===== src/rtl/pipeline_hazard_ctrl_pkg.sv =====
// Shared definitions for the pipeline sequencer: opcode constants,
// default NOP/STOP encodings, FSM state encoding, scoreboard entry type
// and a scoreboard match helper.
package pipeline_hazard_ctrl_pkg;

    localparam logic [3:0] OP_LOAD  = 4'd0;
    localparam logic [3:0] OP_STOP  = 4'd1;
    localparam logic [3:0] OP_STORE = 4'd2;
    localparam logic [3:0] OP_SHIFT = 4'd3;
    localparam logic [3:0] OP_ADD   = 4'd4;
    localparam logic [3:0] OP_BZ    = 4'd5;
    localparam logic [3:0] OP_SUB   = 4'd6;
    localparam logic [3:0] OP_ORI   = 4'd7;
    localparam logic [3:0] OP_NAND  = 4'd8;
    localparam logic [3:0] OP_BNZ   = 4'd9;
    localparam logic [3:0] OP_NOP   = 4'd10;
    localparam logic [3:0] OP_BPZ   = 4'd13;

    localparam logic [3:0] NOP_OP_DEFAULT  = OP_NOP;
    localparam logic [3:0] STOP_OP_DEFAULT = OP_STOP;

    // ori implicitly reads and writes k1
    localparam logic [1:0] REG_K1 = 2'd1;

    typedef enum logic [1:0] {
        ST_RUN   = 2'd0,
        ST_DRAIN = 2'd1,
        ST_HALT  = 2'd2
    } state_t;

    typedef struct packed {
        logic       valid;
        logic [1:0] dest;
    } sb_entry_t;

    function automatic logic sb_match(input sb_entry_t e, input logic [1:0] r);
        return e.valid && (e.dest == r);
    endfunction

endpackage


===== src/rtl/pipeline_hazard_ctrl_ir_reg_decode.sv =====
// Register-usage decode of an 8-bit instruction word.
//  ir        in   8  instruction: [7:6]=Rx, [5:4]=Ry, [3:0]=opcode
//  reads_rx  out  1  instruction reads Rx
//  reads_ry  out  1  instruction reads Ry
//  reads_k1  out  1  instruction reads k1 implicitly (ori)
//  writes    out  1  instruction writes a register
//  dest      out  2  destination register when writes=1
module ir_reg_decode
    import pipeline_hazard_ctrl_pkg::*;
(
    input  logic [7:0] ir,
    output logic       reads_rx,
    output logic       reads_ry,
    output logic       reads_k1,
    output logic       writes,
    output logic [1:0] dest
);

    logic [3:0] op;
    assign op = ir[3:0];

    always_comb begin
        reads_rx = 1'b0;
        reads_ry = 1'b0;
        reads_k1 = 1'b0;
        writes   = 1'b0;
        dest     = ir[7:6];
        case (op)
            OP_ADD, OP_SUB, OP_NAND: begin
                reads_rx = 1'b1;
                reads_ry = 1'b1;
                writes   = 1'b1;
            end
            OP_LOAD: begin
                reads_ry = 1'b1;
                writes   = 1'b1;
            end
            OP_STORE: begin
                reads_rx = 1'b1;
                reads_ry = 1'b1;
            end
            default: begin
                // shift and ori are identified by the low three opcode bits only
                if (op[2:0] == 3'd3) begin
                    reads_rx = 1'b1;
                    writes   = 1'b1;
                end else if (op[2:0] == 3'd7) begin
                    reads_k1 = 1'b1;
                    writes   = 1'b1;
                    dest     = REG_K1;
                end
            end
        endcase
    end

endmodule


===== src/rtl/pipeline_hazard_ctrl.sv =====
// Central sequencer for the 5-stage pipeline (F, IR1, IR2, IR3, IR4).
// Owns PC/IR1 load controls, IR1 squash and IR2 bubble strobes, detects
// RAW hazards against a 3-entry destination scoreboard (EX, MEM, WB),
// flushes on taken branch, drains and halts on stop, counts stall cycles.
//  clock         in   1      rising-edge clock
//  resetn        in   1      asynchronous active-low reset
//  ir1           in   8      instruction in decode
//  branch_taken  in   1      branch in EX resolved taken
//  pc_write      out  1      PC loads this edge
//  pc_sel        out  1      1 = branch target, 0 = PC+1
//  ir1_load      out  1      IR1 loads this edge
//  ir1_squash    out  1      IR1 loads NOP_OP
//  ir2_bubble    out  1      IR2 loads NOP_OP
//  stall         out  1      decode held for a hazard
//  halted        out  1      processor stopped until reset
//  stall_count   out  CNT_W  saturating stall-cycle count
module pipeline_hazard_ctrl
    import pipeline_hazard_ctrl_pkg::*;
#(
    parameter logic [3:0] NOP_OP  = NOP_OP_DEFAULT,
    parameter logic [3:0] STOP_OP = STOP_OP_DEFAULT,
    parameter int         CNT_W   = 16
) (
    input  logic             clock,
    input  logic             resetn,
    input  logic [7:0]       ir1,
    input  logic             branch_taken,
    output logic             pc_write,
    output logic             pc_sel,
    output logic             ir1_load,
    output logic             ir1_squash,
    output logic             ir2_bubble,
    output logic             stall,
    output logic             halted,
    output logic [CNT_W-1:0] stall_count
);

    state_t          state, next_state;
    sb_entry_t [2:0] sb;
    logic      [1:0] drain_cnt;

    logic       dec_rx, dec_ry, dec_k1, dec_wr;
    logic [1:0] dec_dest;
    logic       is_bubble;
    logic       hazard;
    logic       advance;

    ir_reg_decode u_decode (
        .ir       (ir1),
        .reads_rx (dec_rx),
        .reads_ry (dec_ry),
        .reads_k1 (dec_k1),
        .writes   (dec_wr),
        .dest     (dec_dest)
    );

    // A squashed IR1 holds NOP_OP; it must neither hazard nor be recorded
    // even if NOP_OP is overridden to an encoding the decoder treats as a writer.
    assign is_bubble = (ir1[3:0] == NOP_OP);

    always_comb begin
        hazard = 1'b0;
        if (!is_bubble) begin
            for (int unsigned i = 0; i < 3; i++) begin
                if (dec_rx && sb_match(sb[i], ir1[7:6])) hazard = 1'b1;
                if (dec_ry && sb_match(sb[i], ir1[5:4])) hazard = 1'b1;
                if (dec_k1 && sb_match(sb[i], REG_K1))   hazard = 1'b1;
            end
        end
    end

    always_comb begin
        pc_write   = 1'b0;
        pc_sel     = 1'b0;
        ir1_load   = 1'b0;
        ir1_squash = 1'b0;
        ir2_bubble = 1'b0;
        stall      = 1'b0;
        halted     = 1'b0;
        advance    = 1'b0;
        next_state = state;
        case (state)
            ST_HALT: begin
                halted = 1'b1;
            end
            ST_DRAIN: begin
                ir1_load   = 1'b1;
                ir1_squash = 1'b1;
                if (drain_cnt == 2'd2) next_state = ST_HALT;
            end
            ST_RUN: begin
                if (branch_taken) begin
                    pc_sel     = 1'b1;
                    pc_write   = 1'b1;
                    ir1_load   = 1'b1;
                    ir1_squash = 1'b1;
                    ir2_bubble = 1'b1;
                end else if (hazard) begin
                    ir2_bubble = 1'b1;
                    stall      = 1'b1;
                end else if (ir1[3:0] == STOP_OP) begin
                    ir1_load   = 1'b1;
                    ir1_squash = 1'b1;
                    advance    = 1'b1;
                    next_state = ST_DRAIN;
                end else begin
                    pc_write = 1'b1;
                    ir1_load = 1'b1;
                    advance  = 1'b1;
                end
            end
            default: begin
                next_state = ST_RUN;
            end
        endcase
        if (!resetn) begin
            pc_write   = 1'b0;
            pc_sel     = 1'b0;
            ir1_load   = 1'b0;
            ir1_squash = 1'b0;
            ir2_bubble = 1'b0;
            stall      = 1'b0;
            halted     = 1'b0;
            advance    = 1'b0;
        end
    end

    always_ff @(posedge clock or negedge resetn) begin
        if (!resetn) begin
            state       <= ST_RUN;
            sb          <= '0;
            drain_cnt   <= '0;
            stall_count <= '0;
        end else begin
            state <= next_state;
            sb[2] <= sb[1];
            sb[1] <= sb[0];
            sb[0].valid <= advance && dec_wr && !is_bubble;
            sb[0].dest  <= dec_dest;
            drain_cnt   <= (state == ST_DRAIN) ? drain_cnt + 2'd1 : 2'd0;
            if (stall && (stall_count != '1)) stall_count <= stall_count + CNT_W'(1);
        end
    end

endmodule

===== config.mk =====
export PLATFORM = ihp-sg13g2
export DESIGN_NAME = pipeline_hazard_ctrl
export DESIGN_NICKNAME = d
export VERILOG_FILES = /design/src/rtl/pipeline_hazard_ctrl_pkg.sv /design/src/rtl/pipeline_hazard_ctrl_ir_reg_decode.sv /design/src/rtl/pipeline_hazard_ctrl.sv
export SDC_FILE = /design/constraint.sdc
export NUM_CORES = 1
export LEC_CHECK = 0
export ABC_AREA = 1
export BUFFER_PORTS_ARGS = -buffer_cell sg13g2_buf_2
export CAP_MARGIN = 0
export CELL_PAD_IN_SITES_DETAIL_PLACEMENT = 0
export CELL_PAD_IN_SITES_GLOBAL_PLACEMENT = 1
export CORE_UTILIZATION = 40
export DETAILED_ROUTE_END_ITERATION = 10
export GPL_TIMING_DRIVEN = 1
export PLACE_DENSITY_LB_ADDON = 0.1
export SETUP_SLACK_MARGIN = 0.2
export SKIP_LAST_GASP = 1
export SLEW_MARGIN = 20
export SYNTH_ARGS = -nofsm -noshare
export SYNTH_HDL_FRONTEND = slang
export SYNTH_SLANG_ARGS = --single-unit
export TNS_END_PERCENT = 1

===== constraint.sdc =====
create_clock -name clock -period 2.15 [get_ports clock]
set_clock_uncertainty 0.05 [all_clocks]
set_input_delay 0.3225 -clock clock [delete_from_list [all_inputs] [get_ports clock]]
set_output_delay 0.3225 -clock clock [all_outputs]
set_load 0.005 [all_outputs]

# Word level (Yosys, flattened, before mapping)
# Cells that the tools add are included.
# op_classes
addsub,2
eq_ne,25
n_mux,56
n_bitwise,1
reduce_logical,28
# ops
operator,count
two-way mux 1 bit,43
logical AND 1 bit,21
"adder 16 x 1 -> 16 bit, second input constant",1
two-way mux 2 bit,8
"inequality test 16 bit, second input constant",1
equality test 2 bit,6
"equality test 2 x 1 -> 1 bit, second input constant",4
"equality test 4 x 3 -> 1 bit, second input constant",2
"equality test 4 bit, second input constant",2
"inequality test 2 bit, second input constant",4
one-hot mux 1 bit (2 select lines),4
OR reduction 4 bit,2
one-hot mux 2 bit (3 select lines),1
AND reduction 5 bit,1
OR reduction 5 bit,1
"equality test 2 bit, second input constant",2
"equality test 4 x 1 -> 1 bit, second input constant",1
"equality test 4 x 2 -> 1 bit, second input constant",1
zero test 4 bit,1
"equality test 3 x 2 -> 1 bit, second input constant",1
"equality test 3 bit, second input constant",1
"adder 2 x 1 -> 2 bit, second input constant",1
zero test 2 bit,1
zero test 1 bit,1
NOT 1 bit,1
# totals
regBits,29
out_inout_bits,23
word_cells,121

# Logic depth before layout (Yosys ltp)
# Gate-level depths: netlist (run 1).
# logic_depth
word_depth,20
mapped_depth,11

# Modules after synthesis
# Synthesis (run 1) repeated with hierarchy kept, for this count alone.
# hier_totals
hier_cells,214
area_unflattened_um2,3099.0
# modules_own_cells
module,n_inst,cells_each,area_each_um2,seq_area_each_um2
pipeline_hazard_ctrl,1,198,2952.0,1420.7
ir_reg_decode,1,16,147.0,0.0

# Worst setup path before layout (run 1)
# Ideal clock, no wire load.
# synth_timing
path_kind,reg2reg
from,reg stall_count[0]
to,reg stall_count[9]
arrival_ps,1441
path_slack_ps,532
path_stages_with_launch,12
path_buffers,1
period_less_slack_ps,1618
path_cell_list,dfrbpq_1 nand2_2 nor3_2 nand4_1 nor3_2 nand3_1 nor3_2 nand2b_2 nand2_2 buf_8 nand2_1 o21ai_1
# synth_via
elab_chain_cells,2
# synth_rtl
element,line_no,text
start: declaration,pipeline_hazard_ctrl.sv:35,output logic [CNT_W-1:0] stall_count
start signal: assignment,pipeline_hazard_ctrl.sv:141,if (stall && (stall_count != '1)) stall_count <= stall_count + CNT_W'(1);
branches (longest 2 deep; another with adder 16 x 1 -> 16 bit),-,
# Several ways; the timed one is not identified.
# A chain may end at the register's enable or synchronous reset.

# Worst setup path in the final report (run 1)
# layout_timing
from,reg stall_count[0]
to,reg stall_count[8]
# The elaborated chain is that of the path after synthesis.

==> flow_summary.ini, run 1 <==
[detailed_routing]
route.detailed.drc = 0
route.detailed.wl_per_inst_um = 20.0
avgViaCountPerCell = 5.37
finalWirelength_um = 4680
dr_total_vias = 1257
drt-initial-drc-count = 44
antenna_violating_nets_post_route = 0
drt-pass1-iter-count = 4

[placement]
detailedPlacementHpwl_um = 3730
dpl_worst_slack_ns = 0.170
io_buffer_count = 33
gp_congestion = 0.480

[clocking]
cts-root-buf = buf_4
clk_pin_slew_ns = 0.04
tritoncts = done
cts_hold_buffers = 0
tritoncts.num_buffers = 9
maximum_level_of_the_cts_h_tree = 3
cts.path.max_buffers = 2
clk_latency_ns = 0.21
cts_num_sinks = 29

[setup_path]
worst_setup_path_startpoint = stall_count[0]$_DFFE_PN0P_
critPathMaxFanout = 8
ff2ff_setup_slack_ns = 0.40
cp-start-kind = flop
critPathKind = reg -> reg
worst_r2r_path_depth = 12
crit_path_end_kind = flop
critical_path.reg2reg.endpoint = stall_count[8]$_DFFE_PN0P_
critPathArrivalTime_ns = 1.79
capturing_instance_or_port_of_the_critical_path = stall_count[8]$_DFFE_PN0P_
critical_path.reg2reg.startpoint = stall_count[0]$_DFFE_PN0P_
worstPathRequired_ns = 2.18

[finish]
design.final.nets = 244
core_util_final_pct = 50.3
antennaDiodeCount = 0
syn2layout_area_growth_pct = 17.5
post_route_cells_drive_above_1_share_pct = 21.8

[logic_synthesis]
synth.cell_area_um2 = 2840
postSynthNetCount = 189
ys_top_cells_by_area = dfrbpq_1, xnor2_1, o21ai_1
ys_seq_area_share_pct = 50.1
synthCells = 178
synth.distinct_cells = 21
syn-mean-instance-area_um2 = 15.9
synth.ff_latch_count = 29
cell_taking_the_most_area_after_synthesis = dfrbpq_1
synth_largest_type_area_fraction_pct = 50.1
ys.warnings.count = 1

[pwr]
switching_power_mw = 0.217
comb_power_share_pct = 10.9
pwr_density_cell_nw_per_um2 = 364
power.static_leakage_nw = 221
clock_power_share_pct = 23.2
p_seq_share_pct = 65.9
netSwitchingFraction_pct = 17.9
cell_internal_pwr_mw = 0.995
ir_worst_vdd_mv = 2.31

[timing]
report.final.setup_viol = 0
max_freq_mhz = 570
minimum_clock_period_after_layout_ns = 1.75
worst_slack_ns = 0.396
drv_fanout = 0
max_slew.worst_pin.slew_ns = 0.234
rsz0062_at_grt = no
timing.setup.tns_ns = 0
finalCritPeriodShare_pct = 81.6
finalHoldViolCount = 0
slew_headroom_pct = 90.7
maxSlewViolCount = 0

[status]
status = completed

[global_route]
first_pass_grt_wire_length_um = 7390
grt_pass1_vias = 1302
grt_start_max_net_pins = 9
remaining_global_route_overflow = 0
gr-usage-all-layers_pct = 4.77
grt_antenna_before_repair = 0

[run]
max_cap_violations = 0

[floorplan]
die_x_um = 119
dieHeight_um = 119
rows = 21
io_pins = 34
floorplan.core_area_um2 = 6630
initial_utilization_pct = 42.8
floorplan.die_area_um2 = 14200
tapcell.inserted = 0

[min_path]
min_path_type = reg -> reg
area by class of cell:
| type | count | area [um2] |
|---|---|---|
| fill | 394 | 3300 |
| sequential | 29 | 1420 |
| multi-input combinational | 125 | 1250 |
| timing repair buffer | 46 | 397 |
| clock buffer | 9 | 131 |
| inverter | 22 | 122 |
| clock inverter | 3 | 16.3 |
metrics by stage:
| step | area, um2 | std cells | power, mW | hold WS [ns] |
|---|---|---|---|---|
| 5_1_grt | 3330 | 234 | 1.27 | 0.201 |
| 3_3_place_gp | 3150 | 217 | 0.936 | 0.178 |
| 2_1_floorplan | 2840 | 178 | 0.877 | 0.162 |
| 3_5_place_dp | 3150 | 217 | 0.941 | 0.177 |
| 4_1_cts | 3300 | 230 | 1.22 | 0.186 |
| 6_report | 3330 | 234 | 1.21 | 0.184 |
cell usage after synthesis, drive strengths merged:
library cell / number
nor2b: 4
inv: 22
xnor2: 21
nand3b: 3
a21oi: 7
nor2: 11
o21ai: 19
dfrbpq: 29
nand2: 22
nand3: 15
and3: 1
nor3: 6
nand4: 2
nor4: 1
buf: 2
a21o: 1
nand2b: 12
sequential cells by signal (all words and copies together) (netlist names):
name and count:
drain_cnt 2, sb 9, stall_count 16, state 2
critical path: stages, from the launching register on:
cell	delay, ns
dfrbpq_1	0.23
nand2_2	0.10
nor3_2	0.13
nand4_1	0.17
nor3_2	0.15
nand3_1	0.15
nor3_2	0.16
nand2b_2	0.07
nand2_2	0.07
buf_2	0.12
buf_2	0.13
nand2_1	0.06
o21ai_1	0.05
routing by layer:
| layer | track usage [%] | part of all wire, % | vias up | routed length, um |
|---|---|---|---|---|
| Metal1 | - | - | 714 | - |
| Metal5 | 0 | 0 | - | 0 |
| Metal4 | 0 | 0.30 | 0 | 14 |
| Metal3 | 7.98 | 44 | 7 | 2060 |
| Metal2 | 11.5 | 56 | 536 | 2600 |
logic make-up (layout without fill, tap and decap cells):
group,after synthesis,count (layout),synth area share [%]
xor gates and xnor gates,21,21,10.7
DFF,29,29,50.1
AOI/OAI and AO/OA,27,27,8.77
and+or+nand+nor,77,77,24.4
buffers and inverters,24,80,5.95
power groups by stage:
stage	Clock [mW]	Combinational (mW)	Sequential, mW
5_1_grt	0.312	0.148	0.805
3_5_place_dp	0	0.133	0.808
2_1_floorplan	0	0.0743	0.803
3_3_place_gp	0	0.131	0.805
4_1_cts	0.290	0.134	0.800
6_report	0.281	0.132	0.800
cells in the final DEF, fill, tap and decap left out, drive strengths merged:
cell type,instances
nand3b,3
and3,1
a21o,1
nor2,11
nor3,6
a21oi,7
buf,55
nor2b,4
dfrbpq,29
nand2b,12
inv,25
nand2,22
xnor2,21
nand4,2
o21ai,19
nand3,15
nor4,1
worst min-delay path by stage:
| stage | end | from | slack (ns) | cells past startpoint |
|---|---|---|---|---|
| global route | sb[2]$_DFF_PN0_ | branch_taken | 0.20 | 2 |
| global placement | sb[8]$_DFF_PN0_ | sb[5]$_DFF_PN0_ | 0.18 | 0 |
| CTS | sb[8]$_DFF_PN0_ | sb[5]$_DFF_PN0_ | 0.19 | 0 |
| finish | sb[8]$_DFF_PN0_ | sb[5]$_DFF_PN0_ | 0.18 | 0 |
| detailed placement | sb[8]$_DFF_PN0_ | sb[5]$_DFF_PN0_ | 0.18 | 0 |
| floorplan | sb[8]$_DFF_PN0_ | sb[5]$_DFF_PN0_ | 0.16 | 0 |
timing repair:
item,4_1_cts,5_1_grt
setup endpoints to repair,4,8
pin swaps,1,2
gates resized for setup,0,0
hold endpoints to repair,0,0
setup buffers,1,4
No activity file was read; power rests on OpenSTA's default activity.
==> inputs of run 2 (changes only) <==
Clock period 2.15 ns to 1.8 ns, I/O delays scaled along.
==> run 2 against run 1 <==
  * Routed wire length up 3.4%
  * Critical path depth down 3
  * Clock power up 20%
  * Sequential cell count unchanged
  * Cell area up 1.4%
  * Non-clock buffer count up 2
  * Register-to-register slack worse by 0.09 ns
  * Via count up 2.3%
  * Hold slack worse by 0.015 ns
  * Final cell count up 0.85%
  * Combinational power up 22%
==> flow_summary.ini, run 2 (synthesis results as in run 1) <==
[timing]
finalCritPeriodShare_pct = 82.9
maxSlewViolCount = 0
worst_slack_ns = 0.308
finalHoldViolCount = 0
max_freq_mhz = 670
rsz0062_at_grt = yes
max_slew.worst_pin.slew_ns = 0.213
minimum_clock_period_after_layout_ns = 1.49
report.final.setup_viol = 0
timing.setup.tns_ns = 0
slew_headroom_pct = 91.5
drv_fanout = 0

[setup_path]
cp-start-kind = flop
path_cells = xnor2_1, nand3_1, nand3_1, nand2b_1, nand2_1, nor2b_2, nor3_2, buf_2, buf_2
critPathArrivalTime_ns = 1.17
critPathKind = reg -> out
critPathMaxFanout = 4
crit_path_end_kind = primary output
critical_path.slowest_cell = dfrbpq_1
worstPathRequired_ns = 1.48
worst_setup_path_startpoint = sb[3]$_DFF_PN0_
critical_path.reg2reg.startpoint = stall_count[0]$_DFFE_PN0P_
max_incr_delay_on_cp_ns = 0.22

[clocking]
maximum_level_of_the_cts_h_tree = 3
cts_hold_buffers = 0
cts-root-buf = buf_4
tritoncts = done
cts_num_sinks = 29
cts.path.max_buffers = 2
tritoncts.num_buffers = 9
clk_pin_slew_ns = 0.03
clk_latency_ns = 0.21

[placement]
gp_congestion = 0.482
numPlacedInstances = 220
cell_area_reported_after_detailed_placement_um2 = 3170
detailedPlacementHpwl_um = 3840
io_buffer_count = 33
dpl_worst_slack_ns = 0.0683

[run]
max_cap_violations = 0

[floorplan]
floorplan.core_area_um2 = 6630
initial_utilization_pct = 42.8
dieHeight_um = 119
floorplan.die_area_um2 = 14200
rows = 21
tapcell.inserted = 0
io_pins = 34
die_x_um = 119

[min_path]
hold_path_startpoint = branch_taken
min_path_type = in -> reg

[global_route]
remaining_global_route_overflow = 0
grt_start_max_net_pins = 9
gr-usage-all-layers_pct = 5.07
grt_pass1_vias = 1362
first_pass_grt_wire_length_um = 7980
grt_antenna_before_repair = 0

[finish]
number_of_standard_cells_in_the_layout_taps_in_and_fillers_out = 236
largest-register = stall_count
layout.cell_area.non_filler_um2 = 3380
registers_with_the_highest_flip_flop_counts = stall_count (16), sb (9)
antennaDiodeCount = 0
multi_input_area_um2 = 1260
total_of_fill_cells_in_the_finished_design = 401
mostFrequentLayoutCell = buf_2
most-common-layout-cells = buf_2, dfrbpq_1, inv_1
storage_element_area_um2 = 1420
largest_reg_flops = 16
post_route_cells_drive_above_1_share_pct = 24.6
syn2layout_area_growth_pct = 19.2
design.final.nets = 246

[detailed_routing]
drt-pass1-iter-count = 4
avgViaCountPerCell = 5.45
finalWirelength_um = 4840
antenna_violating_nets_post_route = 0
route.detailed.wl_per_inst_um = 20.5
drt-initial-drc-count = 38
dr_total_vias = 1286
route.detailed.drc = 0

[pwr]
pwr_density_cell_nw_per_um2 = 431
ir_worst_vdd_mv = 3.13
power.static_leakage_nw = 217

[status]
status = completed
-- run 2: metal layers --
metal	wire, um	part of all wire (%)	vias up	global-route usage, %
Metal1	-	-	719	-
Metal2	2680	55	553	12.8
Metal3	2090	43	14	8.08
Metal4	68	1.4	0	0
Metal5	0	0	-	0
-- run 2: repair_timing --
| item | CTS | global route |
|---|---|---|
| setup buffers | 2 | 2 |
| endpoints found under the hold margin | 0 | 0 |
| endpoints found under the setup margin | 12 | 17 |
| gates resized for setup | 2 | 9 |
| pin swaps | 1 | 2 |
-- run 2: critical path, delay by kind of cell, from the launching register on --
family        cells  cell delay [ns]
buf+inv           2             0.20
flops             1             0.22
xor+xnor          1             0.11
simple gates      6             0.43
-- run 2: final timing paths --
path	to	slack, ns	depth (start not counted)
min in group asynchronous	stall_count[15]$_DFFE_PN0P_	0.23	1
max in group asynchronous	stall_count[2]$_DFFE_PN0P_	0.96	3
worst min register to register	sb[8]$_DFF_PN0_	0.18	0
worst max-delay path	stall	0.31	9
worst max register to register	stall_count[7]$_DFFE_PN0P_	0.31	11
worst min-delay path	sb[2]$_DFF_PN0_	0.17	2
-- run 2: area by class of cell --
type / count / share of cell area [%]
timing repair buffer: 48 / 12.6
sequential: 29 / 42.1
multi-input combinational: 125 / 37.3
clock buffer: 9 / 3.86
clock inverter: 3 / 0.483
inverter: 22 / 3.60
-- run 2: per-stage QoR --
stage	util, %	total power [mW]	hold WS (ns)
2_1_floorplan	-	1.05	0.162
5_1_grt	51.0	1.53	0.153
4_1_cts	50.4	1.47	0.151
3_5_place_dp	47.8	1.13	0.175
3_3_place_gp	47.8	1.12	0.177
6_report	51.0	1.46	0.169
-- run 2: where the power goes --
part	internal (mW)	switching, mW
Sequential	0.927	0.0317
Clock	0.187	0.149
Combinational	0.0791	0.0817
Total	1.19	0.262
